File: src/rtl/phy_tx_lanes_if.sv
// Word-input handshake and per-lane symbol outputs of the multi-lane PHY transmit path.
// The master side drives words and the lane count; the slave side is the transmitter.
interface phy_tx_lanes_if #(
  parameter int LANES  = 4,
  parameter int WORD_W = 32,
  parameter int BYTE_W = 8
);
  logic [WORD_W-1:0]       data_in;
  logic                    valid_in;
  logic                    ready_out;
  logic [$clog2(LANES):0]  active_lanes;
  logic [LANES*BYTE_W-1:0] data_out;
  logic [LANES-1:0]        valid_out;
  logic                    idle_out;

  modport master (
    output data_in, valid_in, active_lanes,
    input  ready_out, data_out, valid_out, idle_out
  );

  modport slave (
    input  data_in, valid_in, active_lanes,
    output ready_out, data_out, valid_out, idle_out
  );
endinterface

File: src/rtl/phy_tx_lanes.sv
// Stripes input words round-robin over a run-time lane count; each lane buffers words
// in a small FIFO and serialises them MSB-first, one symbol per clock, gap-free.
module phy_tx_lanes #(
  parameter int                LANES    = 4,
  parameter int                WORD_W   = 32,
  parameter int                BYTE_W   = 8,
  parameter int                DEPTH    = 4,
  parameter logic [BYTE_W-1:0] IDLE_SYM = 8'hBC
) (
  input  logic          clk_32f,
  input  logic          reset,
  phy_tx_lanes_if.slave io_bus
);
  localparam int            LW        = $clog2(LANES) + 1;
  localparam int            PW        = $clog2(DEPTH) + 1;
  localparam int            NB        = WORD_W / BYTE_W;
  localparam int            KW        = (NB > 1) ? $clog2(NB) : 1;
  localparam logic [KW-1:0] K_LAST    = KW'(NB - 1);
  localparam logic [LW-1:0] LANES_MAX = LW'(LANES);

  typedef enum logic {S_IDLE, S_SEND} ser_state_t;

  logic [LW-1:0]           r_lanes;
  logic [LW-1:0]           r_wr_lane;
  logic [LW-1:0]           w_wr_inc;
  logic [LW-1:0]           w_req_lanes;
  logic [LANES-1:0]        w_full;
  logic [LANES-1:0]        w_empty;
  logic [LANES-1:0]        w_busy;
  logic [LANES-1:0]        w_push;
  logic [LANES-1:0]        w_valid_out;
  logic [LANES*BYTE_W-1:0] w_data_out;
  logic                    w_full_sel;
  logic                    w_ready;
  logic                    w_xfer;
  logic                    w_idle;

  // Out-of-range requests fall back to the full lane count.
  assign w_req_lanes = (io_bus.active_lanes == '0 || io_bus.active_lanes > LANES_MAX)
                       ? LANES_MAX : io_bus.active_lanes;

  always_comb begin
    w_full_sel = 1'b0;
    for (int i = 0; i < LANES; i++) begin
      if (r_wr_lane == LW'(i)) w_full_sel = w_full[i];
    end
  end

  assign w_ready  = !reset && !w_full_sel;
  assign w_xfer   = io_bus.valid_in && w_ready;
  assign w_idle   = (&w_empty) && !(|w_busy);
  assign w_wr_inc = r_wr_lane + 1'b1;

  // Lane count only changes while nothing is in flight, so striping never splits mid-mode.
  always_ff @(posedge clk_32f) begin
    if (reset) begin
      r_lanes   <= w_req_lanes;
      r_wr_lane <= '0;
    end else if (w_xfer) begin
      r_wr_lane <= (w_wr_inc >= r_lanes) ? '0 : w_wr_inc;
    end else if (w_idle) begin
      r_lanes   <= w_req_lanes;
      r_wr_lane <= '0;
    end
  end

  for (genvar gi = 0; gi < LANES; gi++) begin : g_lane
    logic [WORD_W-1:0] r_mem [DEPTH];
    logic [PW-1:0]     r_wptr;
    logic [PW-1:0]     r_rptr;
    logic [WORD_W-1:0] w_rd_word;
    logic              w_pop;
    ser_state_t        r_state;
    logic [KW-1:0]     r_k;
    logic [WORD_W-1:0] r_shift;
    logic [BYTE_W-1:0] r_sym;
    logic              r_vld;

    assign w_empty[gi] = (r_wptr == r_rptr);
    assign w_full[gi]  = (r_wptr[PW-1] != r_rptr[PW-1]) &&
                         (r_wptr[PW-2:0] == r_rptr[PW-2:0]);
    assign w_push[gi]  = w_xfer && (r_wr_lane == LW'(gi));
    assign w_rd_word   = r_mem[r_rptr[PW-2:0]];
    assign w_pop       = !w_empty[gi] && (r_state == S_IDLE || r_k == K_LAST);
    assign w_busy[gi]  = (r_state == S_SEND) && (r_k != K_LAST);

    always_ff @(posedge clk_32f) begin
      if (w_push[gi]) r_mem[r_wptr[PW-2:0]] <= io_bus.data_in;
    end

    always_ff @(posedge clk_32f) begin
      if (reset) begin
        r_wptr <= '0;
        r_rptr <= '0;
      end else begin
        if (w_push[gi]) r_wptr <= r_wptr + 1'b1;
        if (w_pop)      r_rptr <= r_rptr + 1'b1;
      end
    end

    // r_shift holds the bytes of the current word still to be presented.
    always_ff @(posedge clk_32f) begin
      if (reset) begin
        r_state <= S_IDLE;
        r_k     <= '0;
        r_shift <= '0;
        r_sym   <= IDLE_SYM;
        r_vld   <= 1'b0;
      end else if (w_pop) begin
        r_state <= S_SEND;
        r_k     <= '0;
        r_sym   <= w_rd_word[WORD_W-1 -: BYTE_W];
        r_shift <= w_rd_word << BYTE_W;
        r_vld   <= 1'b1;
      end else if (r_state == S_SEND && r_k != K_LAST) begin
        r_k     <= r_k + 1'b1;
        r_sym   <= r_shift[WORD_W-1 -: BYTE_W];
        r_shift <= r_shift << BYTE_W;
        r_vld   <= 1'b1;
      end else begin
        r_state <= S_IDLE;
        r_k     <= '0;
        r_sym   <= IDLE_SYM;
        r_vld   <= 1'b0;
      end
    end

    assign w_data_out[gi*BYTE_W +: BYTE_W] = r_sym;
    assign w_valid_out[gi]                 = r_vld;
  end

  assign io_bus.ready_out = w_ready;
  assign io_bus.idle_out  = w_idle;
  assign io_bus.data_out  = w_data_out;
  assign io_bus.valid_out = w_valid_out;
endmodule

File: src/flat_wrapper.sv
// flat-port wrapper written by rule: the top's interface ports become plain ports
module phy_tx_lanes_flat 
#(
  parameter int                LANES    = 4,
  parameter int                WORD_W   = 32,
  parameter int                BYTE_W   = 8,
  parameter int                DEPTH    = 4,
  parameter logic [BYTE_W-1:0] IDLE_SYM = 8'hBC
)
  (clk_32f, reset, io_bus_data_in, io_bus_valid_in, io_bus_active_lanes, io_bus_ready_out, io_bus_data_out, io_bus_valid_out, io_bus_idle_out);
  phy_tx_lanes_if #(.LANES(LANES), .WORD_W(WORD_W), .BYTE_W(BYTE_W)) io_bus_i ();
  input  logic clk_32f;
  input  logic reset;
  input wire logic [$bits(io_bus_i.data_in)-1:0] io_bus_data_in;
  input wire logic [$bits(io_bus_i.valid_in)-1:0] io_bus_valid_in;
  input wire logic [$bits(io_bus_i.active_lanes)-1:0] io_bus_active_lanes;
  output wire logic [$bits(io_bus_i.ready_out)-1:0] io_bus_ready_out;
  output wire logic [$bits(io_bus_i.data_out)-1:0] io_bus_data_out;
  output wire logic [$bits(io_bus_i.valid_out)-1:0] io_bus_valid_out;
  output wire logic [$bits(io_bus_i.idle_out)-1:0] io_bus_idle_out;
  assign io_bus_i.data_in = io_bus_data_in;
  assign io_bus_i.valid_in = io_bus_valid_in;
  assign io_bus_i.active_lanes = io_bus_active_lanes;
  assign io_bus_ready_out = io_bus_i.ready_out;
  assign io_bus_data_out = io_bus_i.data_out;
  assign io_bus_valid_out = io_bus_i.valid_out;
  assign io_bus_idle_out = io_bus_i.idle_out;
  phy_tx_lanes #(.LANES(LANES), .WORD_W(WORD_W), .BYTE_W(BYTE_W), .DEPTH(DEPTH), .IDLE_SYM(IDLE_SYM)) u_core (.clk_32f(clk_32f), .reset(reset), .io_bus(io_bus_i));
endmodule
File: config.mk
export PLATFORM = ihp-sg13g2
export DESIGN_NAME = phy_tx_lanes_flat
export DESIGN_NICKNAME = d
export VERILOG_FILES = /design/src/rtl/phy_tx_lanes_if.sv /design/src/rtl/phy_tx_lanes.sv /design/src/flat_wrapper.sv
export SDC_FILE = /design/constraint.sdc
export NUM_CORES = 1
export LEC_CHECK = 0
export BUFFER_PORTS_ARGS = -buffer_cell sg13g2_buf_2
export CELL_PAD_IN_SITES_DETAIL_PLACEMENT = 0
export CELL_PAD_IN_SITES_GLOBAL_PLACEMENT = 1
export CORE_ASPECT_RATIO = 1.1
export CORE_MARGIN = 20
export CORE_UTILIZATION = 50
export CTS_CLUSTER_DIAMETER = 150
export CTS_CLUSTER_SIZE = 4
export DETAILED_ROUTE_END_ITERATION = 8
export PLACE_DENSITY = 0.87
export SLEW_MARGIN = 10
export SYNTH_ARGS = -nofsm -noshare
export SYNTH_HDL_FRONTEND = slang
export SYNTH_SLANG_ARGS = --single-unit
File: constraint.sdc
create_clock -name clk_32f -period 4.03 [get_ports clk_32f]
set_input_delay 0.6045 -clock clk_32f [delete_from_list [all_inputs] [get_ports clk_32f]]
set_output_delay 0.6045 -clock clk_32f [all_outputs]
set_load 0.005 [all_outputs]
File: ihp-sg13g2_excerpts/config.mk
# Excerpt of ihp-sg13g2/config.mk
# A value set with ?= is a default, which the design's own settings replace.
export DONT_USE_CELLS += \
sg13g2_lgcp_1 \
sg13g2_sighold \
sg13g2_slgcp_1 \
sg13g2_dfrbp_2
export IO_PLACER_V ?= Metal2
export IO_PLACER_H ?= Metal3
export CORE_MARGIN ?= 17.5
export PLACE_DENSITY ?= 0.65
export MIN_ROUTING_LAYER    ?= Metal2
export MAX_ROUTING_LAYER    ?= Metal5
File: ihp-sg13g2_excerpts/tech.lef
# Excerpt of ihp-sg13g2/lef/sg13g2_tech.lef
LAYER Metal2
  TYPE ROUTING ;
  DIRECTION VERTICAL ;
  PITCH 0.48 ;
  WIDTH 0.20 ;
END Metal2
LAYER Metal3
  TYPE ROUTING ;
  DIRECTION HORIZONTAL ;
  PITCH 0.42 ;
  WIDTH 0.20 ;
END Metal3
LAYER Metal4
  TYPE ROUTING ;
  DIRECTION VERTICAL ;
  PITCH 0.48 ;
  WIDTH 0.20 ;
END Metal4
LAYER Metal5
  TYPE ROUTING ;
  DIRECTION HORIZONTAL ;
  PITCH 0.42 ;
  WIDTH 0.20 ;
END Metal5
# Excerpt of ihp-sg13g2/lef/sg13g2_stdcell.lef
SITE CoreSite
  CLASS CORE ;
  SIZE 0.48 BY 3.78 ;
END CoreSite
File: ihp-sg13g2_excerpts/setRC.tcl
# Excerpt of ihp-sg13g2/setRC.tcl
# Resistance in kohm and capacitance in pF, per um of wire. Final timing uses extracted values instead.
set_layer_rc -layer Metal2 -resistance 2.53519E-03 -capacitance 1.69121E-04
set_layer_rc -layer Metal3 -resistance 1.54329E-03 -capacitance 1.82832E-04
set_layer_rc -layer Metal4 -resistance 6.31424E-04 -capacitance 1.66454E-04
set_layer_rc -layer Metal5 -resistance 6.84051E-04 -capacitance 8.57431E-05
set_wire_rc -signal -resistance 2.07259E-03 -capacitance 1.73072E-04
set_wire_rc -clock -resistance 2.48603E-03 -capacitance 1.44812E-04
File: ihp-sg13g2_excerpts/cells.lib
/* An excerpt, not the whole library; the values are those that the flow read. It holds, for a
   selection of cell families, the type with the most total area after synthesis of the first run.
   Some cells of the worst setup path after layout of the first run are included. Delay tables are
   given for some arcs of that path, cut to the rows and columns near its slews and loads. Where
   several tables fit an arc's edges, the slowest sets its delay; tables that set no delay on this
   path are left out. Other cells, attributes and tables are omitted. */
/* ihp-sg13g2/lib/sg13g2_stdcell_typ_1p20V_25C.lib */
library (sg13g2_stdcell_typ_1p20V_25C) {
  delay_model : table_lookup;
  capacitive_load_unit (1,pf);
  leakage_power_unit : "1pW";
  time_unit : "1ns";
  voltage_unit : "1V";
  nom_temperature : 25;
  nom_voltage : 1.2;
  operating_conditions (sg13g2_stdcell_typ_1p20V_25C) {
    process : 1;
    temperature : 25;
    voltage : 1.2;
  }
  lu_table_template (TIMING_DELAY_7x7ds1) {
    variable_1 : input_net_transition;
    variable_2 : total_output_net_capacitance;
  }
  cell (sg13g2_a221oi_1) {
    area : 14.5152;
    pin (Y) {
      direction : "output";
      function : "!((A1*A2)+(B1*B2)+C1)";
      timing () {
        related_pin : "C1";
        timing_sense : negative_unate;
        timing_type : combinational;
        when : "(!A1 * !A2 * B1 * !B2)";
        cell_rise (TIMING_DELAY_7x7ds1) {
          index_1 ("0.0186, 0.0966, 0.174");
          index_2 ("0.001, 0.0234, 0.039");
          values ( \
            "0.0608354, 0.227885, 0.341697", \
            "0.0892334, 0.26018, 0.37449", \
            "0.109292, 0.292247, 0.406441" \
          );
        }
      }
    }
    pin (A1) {
      direction : "input";
      capacitance : 0.00296655;
    }
    pin (A2) {
      direction : "input";
      capacitance : 0.00300247;
    }
    pin (B1) {
      direction : "input";
      capacitance : 0.00292453;
    }
    pin (B2) {
      direction : "input";
      capacitance : 0.00302059;
    }
    pin (C1) {
      direction : "input";
      capacitance : 0.0028559;
    }
  }
  cell (sg13g2_and4_1) {
    area : 14.5152;
    pin (X) {
      direction : "output";
      function : "(A*B*C*D)";
      timing () {
        related_pin : "D";
        timing_sense : positive_unate;
        timing_type : combinational;
        cell_fall (TIMING_DELAY_7x7ds1) {
          index_1 ("0.0186, 0.0966");
          index_2 ("0.001, 0.0234");
          values ( \
            "0.0755129, 0.13527", \
            "0.115428, 0.175677" \
          );
        }
      }
    }
    pin (A) {
      direction : "input";
      capacitance : 0.00236977;
    }
    pin (B) {
      direction : "input";
      capacitance : 0.00249579;
    }
    pin (C) {
      direction : "input";
      capacitance : 0.00249119;
    }
    pin (D) {
      direction : "input";
      capacitance : 0.00249915;
    }
  }
  cell (sg13g2_buf_1) {
    area : 7.2576;
    cell_leakage_power : 110.317;
    pin (X) {
      direction : "output";
      function : "A";
      timing () {
        related_pin : "A";
        timing_sense : positive_unate;
        timing_type : combinational;
        cell_rise (TIMING_DELAY_7x7ds1) {
          index_1 ("0.0966, 0.174, 0.3294, 0.6408, 1.263");
          index_2 ("0.0234, 0.039, 0.0648");
          values ( \
            "0.149228, 0.192875, 0.26469", \
            "0.170779, 0.214343, 0.286279", \
            "0.202704, 0.246186, 0.317797", \
            "0.249008, 0.292117, 0.363637", \
            "0.315172, 0.358203, 0.429152" \
          );
        }
      }
    }
    pin (A) {
      direction : "input";
      capacitance : 0.00226339;
    }
  }
  cell (sg13g2_dfrbpq_1) {
    area : 48.9888;
    cell_leakage_power : 510.516;
    pin (Q) {
      direction : "output";
      function : "IQ";
      timing () {
        related_pin : "CLK";
        timing_sense : non_unate;
        timing_type : rising_edge;
        cell_rise (TIMING_DELAY_7x7ds1) {
          index_1 ("0.0186, 0.0966");
          index_2 ("0.0234, 0.039");
          values ( \
            "0.221556, 0.264872", \
            "0.259702, 0.303134" \
          );
        }
      }
    }
    pin (CLK) {
      direction : "input";
      capacitance : 0.00276968;
    }
    pin (D) {
      direction : "input";
      capacitance : 0.00141962;
    }
    pin (RESET_B) {
      direction : "input";
      capacitance : 0.00508666;
    }
    ff (IQ,IQN) {
      clear : "RESET_B'";
      clocked_on : "CLK";
      next_state : "D";
    }
  }
  cell (sg13g2_mux2_1) {
    area : 18.144;
    cell_leakage_power : 246.339;
    pin (X) {
      direction : "output";
      function : "(!S*A0)+(S*A1)";
    }
    pin (A0) {
      direction : "input";
      capacitance : 0.00278055;
    }
    pin (A1) {
      direction : "input";
      capacitance : 0.00288461;
    }
    pin (S) {
      direction : "input";
      capacitance : 0.00505031;
    }
  }
  cell (sg13g2_nand2_1) {
    area : 7.2576;
    cell_leakage_power : 81.2456;
    pin (Y) {
      direction : "output";
      function : "!(A*B)";
      timing () {
        related_pin : "A";
        timing_sense : negative_unate;
        timing_type : combinational;
        cell_fall (TIMING_DELAY_7x7ds1) {
          index_1 ("0.174, 0.3294, 0.6408");
          index_2 ("0.001, 0.0234, 0.039");
          values ( \
            "0.0657727, 0.201198, 0.27019", \
            "0.083334, 0.257155, 0.338092", \
            "0.108238, 0.339725, 0.442995" \
          );
        }
      }
    }
    pin (A) {
      direction : "input";
      capacitance : 0.00288593;
    }
    pin (B) {
      direction : "input";
      capacitance : 0.00297812;
    }
  }
  cell (sg13g2_nor2_1) {
    area : 7.2576;
    cell_leakage_power : 82.9235;
    pin (Y) {
      direction : "output";
      function : "!(A+B)";
    }
    pin (A) {
      direction : "input";
      capacitance : 0.00304068;
    }
    pin (B) {
      direction : "input";
      capacitance : 0.00291906;
    }
  }
  cell (sg13g2_nor3_2) {
    area : 16.3296;
    pin (Y) {
      direction : "output";
      function : "!(A+B+C)";
      timing () {
        related_pin : "C";
        timing_sense : negative_unate;
        timing_type : combinational;
        cell_fall (TIMING_DELAY_7x7ds1) {
          index_1 ("0.0966, 0.174");
          index_2 ("0.001, 0.0468, 0.078");
          values ( \
            "0.0433905, 0.121461, 0.158881", \
            "0.0543906, 0.156197, 0.200116" \
          );
        }
      }
    }
    pin (A) {
      direction : "input";
      capacitance : 0.00575969;
    }
    pin (B) {
      direction : "input";
      capacitance : 0.0057518;
    }
    pin (C) {
      direction : "input";
      capacitance : 0.00557185;
    }
  }
}
# Use of the excerpt's cells after synthesis of the first run
[synth_cell_usage]
columns = ["cell_type", "count", "area_um2"]
rows = [
  ["dfrbpq_1", 694, 33998.2],
  ["mux2_1", 527, 9561.9],
  ["buf_1", 170, 1233.8],
  ["nor2_1", 140, 1016.1],
  ["nand2_1", 119, 863.7],
  ["a221oi_1", 33, 479.0],
  ["nor3_2", 3, 49.0],
  ["and4_1", 2, 29.0],
  ["types not in the excerpt (28)", 595, 10236.1],
  ["total", 2283, 57466.8],
]

# Slew, load and delay along the final worst setup path of the first run
# Loads are pin plus wire capacitance. Wire resistance can move a delay away from a plain table lookup.
[layout_path_start]
kind = "reg2reg"
launch_clock_arrival_ns = 0.4023
[layout_path_arcs]
columns = ["cell_type", "pins", "edge_in_out", "input_wire_delay_ns", "input_slew_ns", "fanout", "output_load_pF", "arc_delay_ns", "t_out_ns"]
rows = [
  ["dfrbpq_1", "CLK -> Q", "rise -> rise", 0.0000, 0.0216, 8, 0.0338, 0.2518, 0.6540],
  ["buf_1", "A -> X", "rise -> rise", 0.0002, 0.1426, 6, 0.0310, 0.1829, 0.8372],
  ["nor3_2", "C -> Y", "rise -> fall", 0.0005, 0.1325, 6, 0.0229, 0.0909, 0.9286],
  ["and4_1", "D -> X", "fall -> fall", 0.0001, 0.0762, 1, 0.0034, 0.1114, 1.0401],
  ["a221oi_1", "C1 -> Y", "fall -> rise", 0.0000, 0.0258, 6, 0.0271, 0.2574, 1.2976],
  ["nand2_1", "A -> Y", "rise -> fall", 0.0005, 0.3896, 4, 0.0216, 0.2582, 1.5562],
  ["buf_1", "A -> X", "fall -> fall", 0.0001, 0.2160, 6, 0.0351, 0.1977, 1.7541],
  ["nor4_2", "D -> Y", "fall -> rise", 0.0007, 0.1156, 8, 0.0841, 0.5901, 2.3448],
  ["buf_1", "A -> X", "rise -> rise", 0.0023, 0.7376, 8, 0.0582, 0.3548, 2.7020],
  ["mux2_1", "S -> X", "rise -> fall", 0.0013, 0.2434, 1, 0.0045, 0.2173, 2.9206],
]
[layout_path_end]
arrival_ns = 2.9206
t_required_ns = 4.3016
path_slack_ns = 1.3810

==> results of run 1 <==
placed cells by master, fill, tap and decap left out, drive strengths merged, types with 14 or more instances in the layout:
cell type	instances
a21oi	79
a221oi	33
a22oi	19
and2	42
buf	571
dfrbpq	694
inv	37
mux2	527
mux4	128
nand2	119
nand3	23
nand4	14
nor2	141
nor3	68
o21ai	32
tiehi	694
xor2	21
kinds of logic (layout without fill, tap and decap cells):
logic type / after synthesis / after routing
AOI/OAI and AO/OA: 165 / 165
DFF: 694 / 694
and+or+nand+nor: 434 / 434
buffers and inverters: 301 / 608
other: 1 / 694
muxes: 655 / 655
xor gates and xnor gates: 33 / 33
critical path, stage by stage, from the launching register on:
cell and delay, ns:
dfrbpq_1 0.25, buf_1 0.18, nor3_2 0.09, and4_1 0.11
a221oi_1 0.26, nand2_1 0.26, buf_1 0.20, nor4_2 0.59
buf_1 0.35, mux2_1 0.22
metal layers:
| metal | up-vias | routed length [um] | track usage, % | part of all wire [%] |
|---|---|---|---|---|
| Metal3 | 401 | 43000 | 14.4 | 41 |
| Metal5 | - | 43 | 0 | 0.041 |
| Metal1 | 10100 | - | - | - |
| Metal2 | 9135 | 58700 | 24.5 | 56 |
| Metal4 | 8 | 2690 | 0.101 | 2.6 |
worst min-delay path by stage:
| stage | startpoint | to | slack (ns) |
|---|---|---|---|
| after floorplan | u_core.g_lane[3].r_k[0] | u_core.g_lane[3].r_k[0] | 0.25 |
| after global placement | u_core.g_lane[3].r_k[0] | u_core.g_lane[3].r_k[0] | 0.26 |
| after detailed placement | u_core.g_lane[0].r_k[0] | u_core.g_lane[0].r_k[0] | 0.27 |
| after CTS | u_core.g_lane[2].r_k[0] | u_core.g_lane[2].r_k[0] | 0.28 |
| after global routing | u_core.g_lane[0].r_k[0] | u_core.g_lane[0].r_k[0] | 0.30 |
| final | u_core.g_lane[2].r_k[0] | u_core.g_lane[2].r_k[0] | 0.28 |
cell type report:
type                            count  area [um2]  area share (%)
Inverter                           36         196           0.269
Multi-Input combinational cell   1287       20300            27.8
Clock buffer                      237       10800            14.8
Sequential cell                   694       34000            46.7
Clock inverter                      1        7.26         0.00996
Tie cell                          694        5040            6.92
Timing Repair Buffer              334        2570            3.53
flip-flops by register name (all words and copies together) (netlist names), named ones only:
signal / cells
u_core.g_lane.r_mem: 512
u_core.g_lane.r_shift: 96
u_core.g_lane.r_sym: 32
u_core.g_lane.r_rptr: 12
u_core.g_lane.r_wptr: 12
u_core.g_lane.r_k: 8
u_core.g_lane.r_state: 4
u_core.g_lane.r_vld: 4
u_core.r_lanes: 3
u_core.r_wr_lane: 3
power breakdown:
group	switching [mW]	internal (mW)
registers	0.485	10.9
logic	1.45	1.79
clock network	2.90	8.51
total	4.84	21.2
==> results.json, run 1 <==
{
  "synth_xor_area_share_pct": 0.834,
  "yosys_warnings": 1,
  "dp_cells": 3045,
  "cts_resized": 0,
  "antenna_found_initial": 0,
  "place_ws_ns": 1.47,
  "cts_root_buf": "buf_16",
  "rsz0062_at_grt": "false",
  "ys_seq_area_share_pct": 59.2,
  "wl_um": 104000,
  "core_area_mm2": 0.114,
  "post-cts-setup-buffers": 0,
  "arrival_ns": 2.92,
  "fillCellCount": 4864,
  "synthSimpleGateAreaFrac_pct": 6.32,
  "worst_pin_slew_ns": 0.909,
  "num_rows": 93,
  "setup_viol": 0,
  "cp-endpoint": "u_core.g_lane[0].r_mem[1][29]",
  "finalInstanceArea_mm2": 0.0728,
  "timing.final.crit_share_pct": 65.7,
  "initial_core_util_pct": 50.6,
  "vias_per_cell": 6.00,
  "grt_pass1_wl_um": 159000,
  "min_path_cells": 1,
  "drc": 0,
  "crit-reg2reg-launch": "u_core.r_wr_lane[1]",
  "yosys-top-cells-area": "dfrbpq_1, mux2_1, mux4_1",
  "place_area_mm2": 0.0621,
  "synth_compound_area_share_pct": 3.00,
  "fin_nets": 3308,
  "final_core_util_pct": 64.1,
  "pin_count": 76,
  "finClkSkew_ns": 0.0138,
  "dr_total_vias": 19700,
  "ys_types": 36,
  "grt_max_degree": 17,
  "synthMuxAreaShare_pct": 25.1,
  "drv_fanout": 1,
  "synth_top_area_share_pct": 59.2,
  "drtAntennaViolNets": 0,
  "dpl.hpwl_um": 76400,
  "taps": 0,
  "crit_start": "u_core.r_wr_lane[1]",
  "antenna_cells": 0,
  "hold_viol_final": 0,
  "crit_fanout": 8,
  "die_area_mm2": 0.144,
  "clock_path_buffers": 4,
  "area_delta_synth_final_pct": 26.7,
  "clock_sinks": 694,
  "ys.flop_type": "dfrbpq_1",
  "h-tree-depth": 5,
  "synth_area_per_cell_um2": 25.2,
  "tns_ns": 0,
  "die_w_um": 363,
  "leakage_nw": 3190,
  "first_pass_iters": 5,
  "cts_hold_buf": 0,
  "report.final.slew_viol_count": 0,
  "synthTopCellsByCount": "dfrbpq_1, mux2_1, buf_1, nor2_1, mux4_1",
  "clock_latency_ns": 0.41,
  "cp-end-kind": "register",
  "required_ns": 4.30,
  "worst_setup_path_start_kind": "register",
  "fin_ws_ns": 1.38,
  "relSlewSlack_pct": 63.7,
  "clkTransAtPathRegs_ns": 0.02,
  "synthCells": 2283,
  "wl_per_cell_um": 31.8,
  "fin_hold_ws_ns": 0.280,
  "rr_worst_depth": 9,
  "r2r-end": "u_core.g_lane[0].r_mem[1][29]",
  "p_per_area_mw_per_mm2": 358,
  "fmax_mhz": 378,
  "cap_violations": 0,
  "yosysMostFrequentCell": "dfrbpq_1",
  "io_buffers": 75,
  "track_usage_pct": 9.47,
  "overflow": 0,
  "first_global_vias": 21400,
  "yosysTopAreaCell": "dfrbpq_1",
  "violations": "max-fanout violations",
  "syn_area_mm2": 0.0575,
  "cts_made_buffers": 223,
  "cts_tree": "done",
  "status": "finished, violations left",
  "fin_crit_ns": 2.65,
  "power_mw": 26.1,
  "critPathKind": "register to register",
  "rrSetupSlack_ns": 1.38,
  "ys_seq_elements": 694,
  "place_congestion": 0.466,
  "die_y_um": 396,
  "drive_above_1_share_pct": 10.0,
  "hold_path_class": "register to register",
  "stdcell_count": 3283,
  "drt-initial-drc-count": 924,
  "ir_drop_v": 0.00608,
  "synth_comb_area_leader": "multiplexers"
}
No activity file was read; power rests on OpenSTA's default activity.
==> run 2, diff against run 1 <==
==> constraint.sdc (replaced) <==
create_clock -name clk_32f -period 2.6 [get_ports clk_32f]
set_input_delay 0.39 -clock clk_32f [delete_from_list [all_inputs] [get_ports clk_32f]]
set_output_delay 0.39 -clock clk_32f [all_outputs]
set_load 0.005 [all_outputs]
==> run 2 against run 1 <==
Compared with the run above: highest routed layer unchanged; largest cell class unchanged; combinational power increased by 56%; first-iteration DRC count increased by 1.2%; the flow still finishes with violations (max-fanout violations); maximum frequency increased by 9.0%; via count about the same.
==> results.json, run 2 (synthesis results as in run 1) <==
{
  "worst_setup_path_start_kind": "register",
  "num_rows": 93,
  "cts_tree": "done",
  "relSlewSlack_pct": 66.7,
  "fmax_mhz": 411,
  "gr-usage-metal4_pct": 0.207,
  "drive_above_1_share_pct": 11.2,
  "ir_drop_v": 0.0109,
  "initial_core_util_pct": 50.6,
  "drtAntennaViolNets": 0,
  "p_clk_share_pct": 43.8,
  "stdcell_count": 3322,
  "cts_made_buffers": 223,
  "pin_count": 76,
  "leakage_nw": 3170,
  "dp_cells": 3080,
  "drv_fanout": 1,
  "switchingPower_mw": 7.46,
  "cp-end-kind": "register",
  "cts_resized": 0,
  "fillCellCount": 4840,
  "first_global_vias": 21400,
  "clkTransAtPathRegs_ns": 0.02,
  "rsz0062_at_grt": "false",
  "cap_violations": 0,
  "io_buffers": 75,
  "cts_root_buf": "buf_16",
  "timing.final.crit_share_pct": 93.5,
  "clock_path_buffers": 4,
  "crit_fanout": 8,
  "tns_ns": 0,
  "internal-power_mw": 32.9,
  "wl_per_cell_um": 31.3,
  "p_comb_share_pct": 12.5,
  "die_w_um": 363,
  "finClkSkew_ns": 0.0180,
  "metal2_usage_pct": 24.2,
  "vias_per_cell": 5.93,
  "first_pass_iters": 5,
  "hold_path_class": "input port to register",
  "clock_latency_ns": 0.41,
  "worst_pin_slew_ns": 0.835,
  "report.final.slew_viol_count": 0,
  "taps": 0,
  "violations": "max-fanout violations",
  "gr-max-usage-layer": "Metal2",
  "clock_sinks": 694,
  "status": "finished, violations left",
  "hold_viol_final": 0,
  "netSwitchingFraction_pct": 18.5,
  "critPathKind": "register to register",
  "die_y_um": 396,
  "wl_um": 104000,
  "track_usage_pct": 9.39,
  "use_metal3_pct": 14.2,
  "arrival_ns": 2.72,
  "dr_total_vias": 19700,
  "drt-initial-drc-count": 935,
  "h-tree-depth": 5,
  "drc": 0,
  "grt_max_degree": 17,
  "required_ns": 2.89,
  "antenna_found_initial": 1,
  "die_area_mm2": 0.144,
  "largest_register_ff_count": 512,
  "area_delta_synth_final_pct": 27.6,
  "p_per_area_mw_per_mm2": 551,
  "overflow": 0,
  "setup_viol": 0,
  "grt_pass1_wl_um": 159000,
  "p_seq_share_pct": 43.7,
  "core_area_mm2": 0.114,
  "fin_nets": 3345,
  "mostFrequentLayoutCells": "dfrbpq_1, tiehi, mux2_1",
  "dpl.hpwl_um": 75400,
  "place_congestion": 0.489,
  "fin_crit_ns": 2.43
}
[run 2: worst max-delay path: stages (launching register included)]
cell and delay, ns:
dfrbpq_1 0.25, xor2_1 0.24, nor4_1 0.09, a221oi_1 0.28, and2_2 0.18, buf_2 0.14
nand4_1 0.67, buf_2 0.30, mux2_1 0.16
[run 2: stage by stage]
stage,hold WS [ns],setup WS (ns),total power [mW],utilization [%],area (um2)
floorplan,0.253,1.05,21.4,-,62500
global placement,0.267,0.167,22.6,55.1,62500
detailed placement,0.274,0.140,22.7,55.1,62500
CTS,0.154,0.103,40.5,64.5,73300
global route,0.125,0.0326,41.5,64.5,73300
finish,0.202,0.169,40.4,64.6,73300
[run 2: worst paths after layout]
kind                                                 start                             to  slack, ns  cells after the start
worst max register to register  u_core.g_lane[1].r_wptr[1]  u_core.g_lane[1].r_mem[2][10]       0.17                      8
worst max-delay path            u_core.g_lane[1].r_wptr[1]  u_core.g_lane[1].r_mem[2][10]       0.17                      8
worst min register to register     u_core.g_lane[3].r_k[0]        u_core.g_lane[3].r_k[0]       0.29                      1
worst min-delay path                    io_bus_data_in[12]  u_core.g_lane[3].r_mem[0][12]       0.20                      2
[run 2: power groups by stage]
| stage | sequential, mW | combinational (mW) | clock [mW] |
|---|---|---|---|
| 6_report | 17.7 | 5.04 | 17.7 |
| 2_1_floorplan | 17.4 | 4.01 | 0 |
| 5_1_grt | 17.8 | 5.42 | 18.2 |
| 4_1_cts | 17.7 | 5.02 | 17.8 |
| 3_3_place_gp | 17.7 | 4.88 | 0 |
| 3_5_place_dp | 17.8 | 4.93 | 0 |
[run 2: repair_timing]
action	4_1_cts	5_1_grt
hold buffers	0	0
setup endpoints to repair	0	20
setup buffers	0	2
[run 2: routing by layer]
| layer | share of wire (%) | wire length (um) |
|---|---|---|
| Metal5 | 0.049 | 51 |
| Metal4 | 2.0 | 2090 |
| Metal3 | 41 | 42900 |
| Metal2 | 57 | 59000 |
[run 2: final cells by class]
class,instances,area (um2),area share (%)
inverter,36,196,0.267
sequential,694,34000,46.4
multi-input combinational,1287,20300,27.7
clock inverter,1,7.26,0.00990
timing repair buffer,371,3040,4.15
antenna,2,10.9,0.0148
clock buffer,237,10800,14.7
tie,694,5040,6.87
==> run 3, diff against run 2 <==
--- a/config.mk
+++ b/config.mk
@@ -14,7 +14,7 @@
 export CTS_CLUSTER_DIAMETER = 150
 export CTS_CLUSTER_SIZE = 4
 export DETAILED_ROUTE_END_ITERATION = 8
-export PLACE_DENSITY = 0.87
+export PLACE_DENSITY_LB_ADDON = 0.2
 export SLEW_MARGIN = 10
 export SYNTH_ARGS = -nofsm -noshare
 export SYNTH_HDL_FRONTEND = slang
==> run 3 against run 2 <==
Compared with the run above: the flow still finishes with violations (max-fanout violations); highest routed layer unchanged; largest cell class unchanged; clock skew decreased by 0.0052 ns; worst hold slack lost 0.014 ns; register-to-register slack improved by 0.07 ns; clock-buffer cell count unchanged; die area unchanged; via count decreased by 2.3%; sequential cell count unchanged.
==> results.json, run 3 (synthesis results as in run 1) <==
{
  "status": "finished, violations left",
  "violations": "max-fanout violations",
  "wl_per_cell_um": 31.2,
  "taps": 0,
  "cts_hold_buf": 0,
  "setup_viol": 0,
  "worst_pin_slew_ns": 0.986,
  "dpl.hpwl_um": 77400,
  "fin_nets": 3346,
  "rsz0062_at_grt": "false",
  "overflow": 0,
  "relSlewSlack_pct": 60.7,
  "core_area_mm2": 0.114,
  "antenna_found_initial": 0,
  "leakage_nw": 3140,
  "die_area_mm2": 0.144,
  "drc": 0,
  "stdcell_count": 3321,
  "highest_layer": "Metal5",
  "wl_um": 104000,
  "clkTransAtPathRegs_ns": 0.02,
  "die_w_um": 363,
  "drive_above_1_share_pct": 11.1,
  "worst_setup_path_start_kind": "register",
  "first_pass_iters": 5,
  "die_y_um": 396,
  "first_global_vias": 21300,
  "fin_crit_ns": 2.36,
  "initial_core_util_pct": 50.6,
  "wl_metal2_um": 56800,
  "area_delta_synth_final_pct": 27.6,
  "dp_cells": 3079,
  "fmax_mhz": 424,
  "min_path_cells": 2,
  "crit_fanout": 8,
  "h-tree-depth": 5,
  "critPathKind": "register to register",
  "path_cells": "xnor2_1 > and4_1 > a221oi_1 > buf_1 > nand2_1 > buf_2 > nor4_2 > buf_1 > buf_2 > mux2_1",
  "route.metal3.wl_um": 45400,
  "place_congestion": 0.501,
  "pin_count": 76,
  "arrival_ns": 2.65,
  "dr_total_vias": 19200,
  "hold_viol_final": 0,
  "grt_pass1_wl_um": 158000,
  "cts_tree": "done",
  "cts_root_buf": "buf_16",
  "p_per_area_mw_per_mm2": 552,
  "required_ns": 2.89,
  "num_rows": 93,
  "ir_drop_v": 0.00981,
  "mostFrequentLayoutCells": "dfrbpq_1, tiehi, mux2_1",
  "slowest_delay_ns": 0.29,
  "cts_made_buffers": 223,
  "rr_worst_depth": 10,
  "io_buffers": 75,
  "post-cts-setup-buffers": 0,
  "cts_resized": 0,
  "hold_path_class": "input port to register",
  "place_area_mm2": 0.0625,
  "finClkSkew_ns": 0.0129,
  "drv_fanout": 1,
  "cp-end-kind": "register",
  "clock_path_buffers": 4,
  "largest_register_ff_count": 512,
  "vias_per_cell": 5.80,
  "finalInstanceArea_mm2": 0.0733,
  "timing.final.crit_share_pct": 90.8,
  "cap_violations": 0,
  "antenna_cells": 0,
  "wl_metal4_um": 1360,
  "grt_max_degree": 17,
  "drt-initial-drc-count": 779,
  "cp_slowest_cell": "nand2_1",
  "clock_sinks": 694,
  "drtAntennaViolNets": 0,
  "tns_ns": 0,
  "clock_latency_ns": 0.41,
  "track_usage_pct": 9.45,
  "report.final.slew_viol_count": 0
}
run 3: cell types whose count changed in the layout (fill, tap and decap cells not counted), sizes merged:
cell / before / now
antennanp: 2 / 0
buf: 608 / 609
run 3: path summary, 6_finish.rpt:
| kind | to | from | slack, ns |
|---|---|---|---|
| setup / recovery | u_core.g_lane[2].r_mem[1][5] | u_core.g_lane[2].r_wptr[0] | 0.24 |
| hold / removal | u_core.g_lane[3].r_mem[0][4] | io_bus_data_in[4] | 0.19 |
| setup reg to reg | u_core.g_lane[2].r_mem[1][5] | u_core.g_lane[2].r_wptr[0] | 0.24 |
| hold reg to reg | u_core.g_lane[2].r_k[0] | u_core.g_lane[2].r_k[0] | 0.28 |
run 3: stage by stage:
stage	hold WS (ns)	power, mW	util, %	worst slack (ns)
2_1_floorplan	0.253	21.4	-	1.05
3_3_place_gp	0.263	22.7	55.1	0.153
3_5_place_dp	0.273	22.8	55.1	0.164
4_1_cts	0.134	40.6	64.5	0.0968
5_1_grt	0.133	41.6	64.6	0.0573
6_report	0.188	40.4	64.6	0.239
run 3: critical path: cells and delay by family (launching register included):
family                 cells  cell delay [ns]
buffers and inverters      4             0.91
AND/OR/NAND/NOR            3             0.56
flip-flops                 1             0.25
AO/OA/AOI/OAI              1             0.16
multiplexers               1             0.20
XOR/XNOR                   1             0.15
run 3: layer usage:
metal	up-vias	global-route usage [%]
Metal3	227	15.2
Metal5	-	0.0355
Metal4	7	0.0356
Metal1	10200	-
Metal2	8817	23.4
run 3: final cells by class:
class                      count  area, um2
clock buffer                 237      10800
inverter                      36        196
timing repair buffer         372       3060
sequential                   694      34000
fill                        4984      40200
multi-input combinational   1287      20300
clock inverter                 1       7.26
tie                          694       5040
run 3: report_power, final:
group / internal, mW / total, mW / switching (mW)
registers: 17.0 / 17.7 / 0.747
logic: 2.80 / 5.01 / 2.21
clock network: 13.2 / 17.7 / 4.53
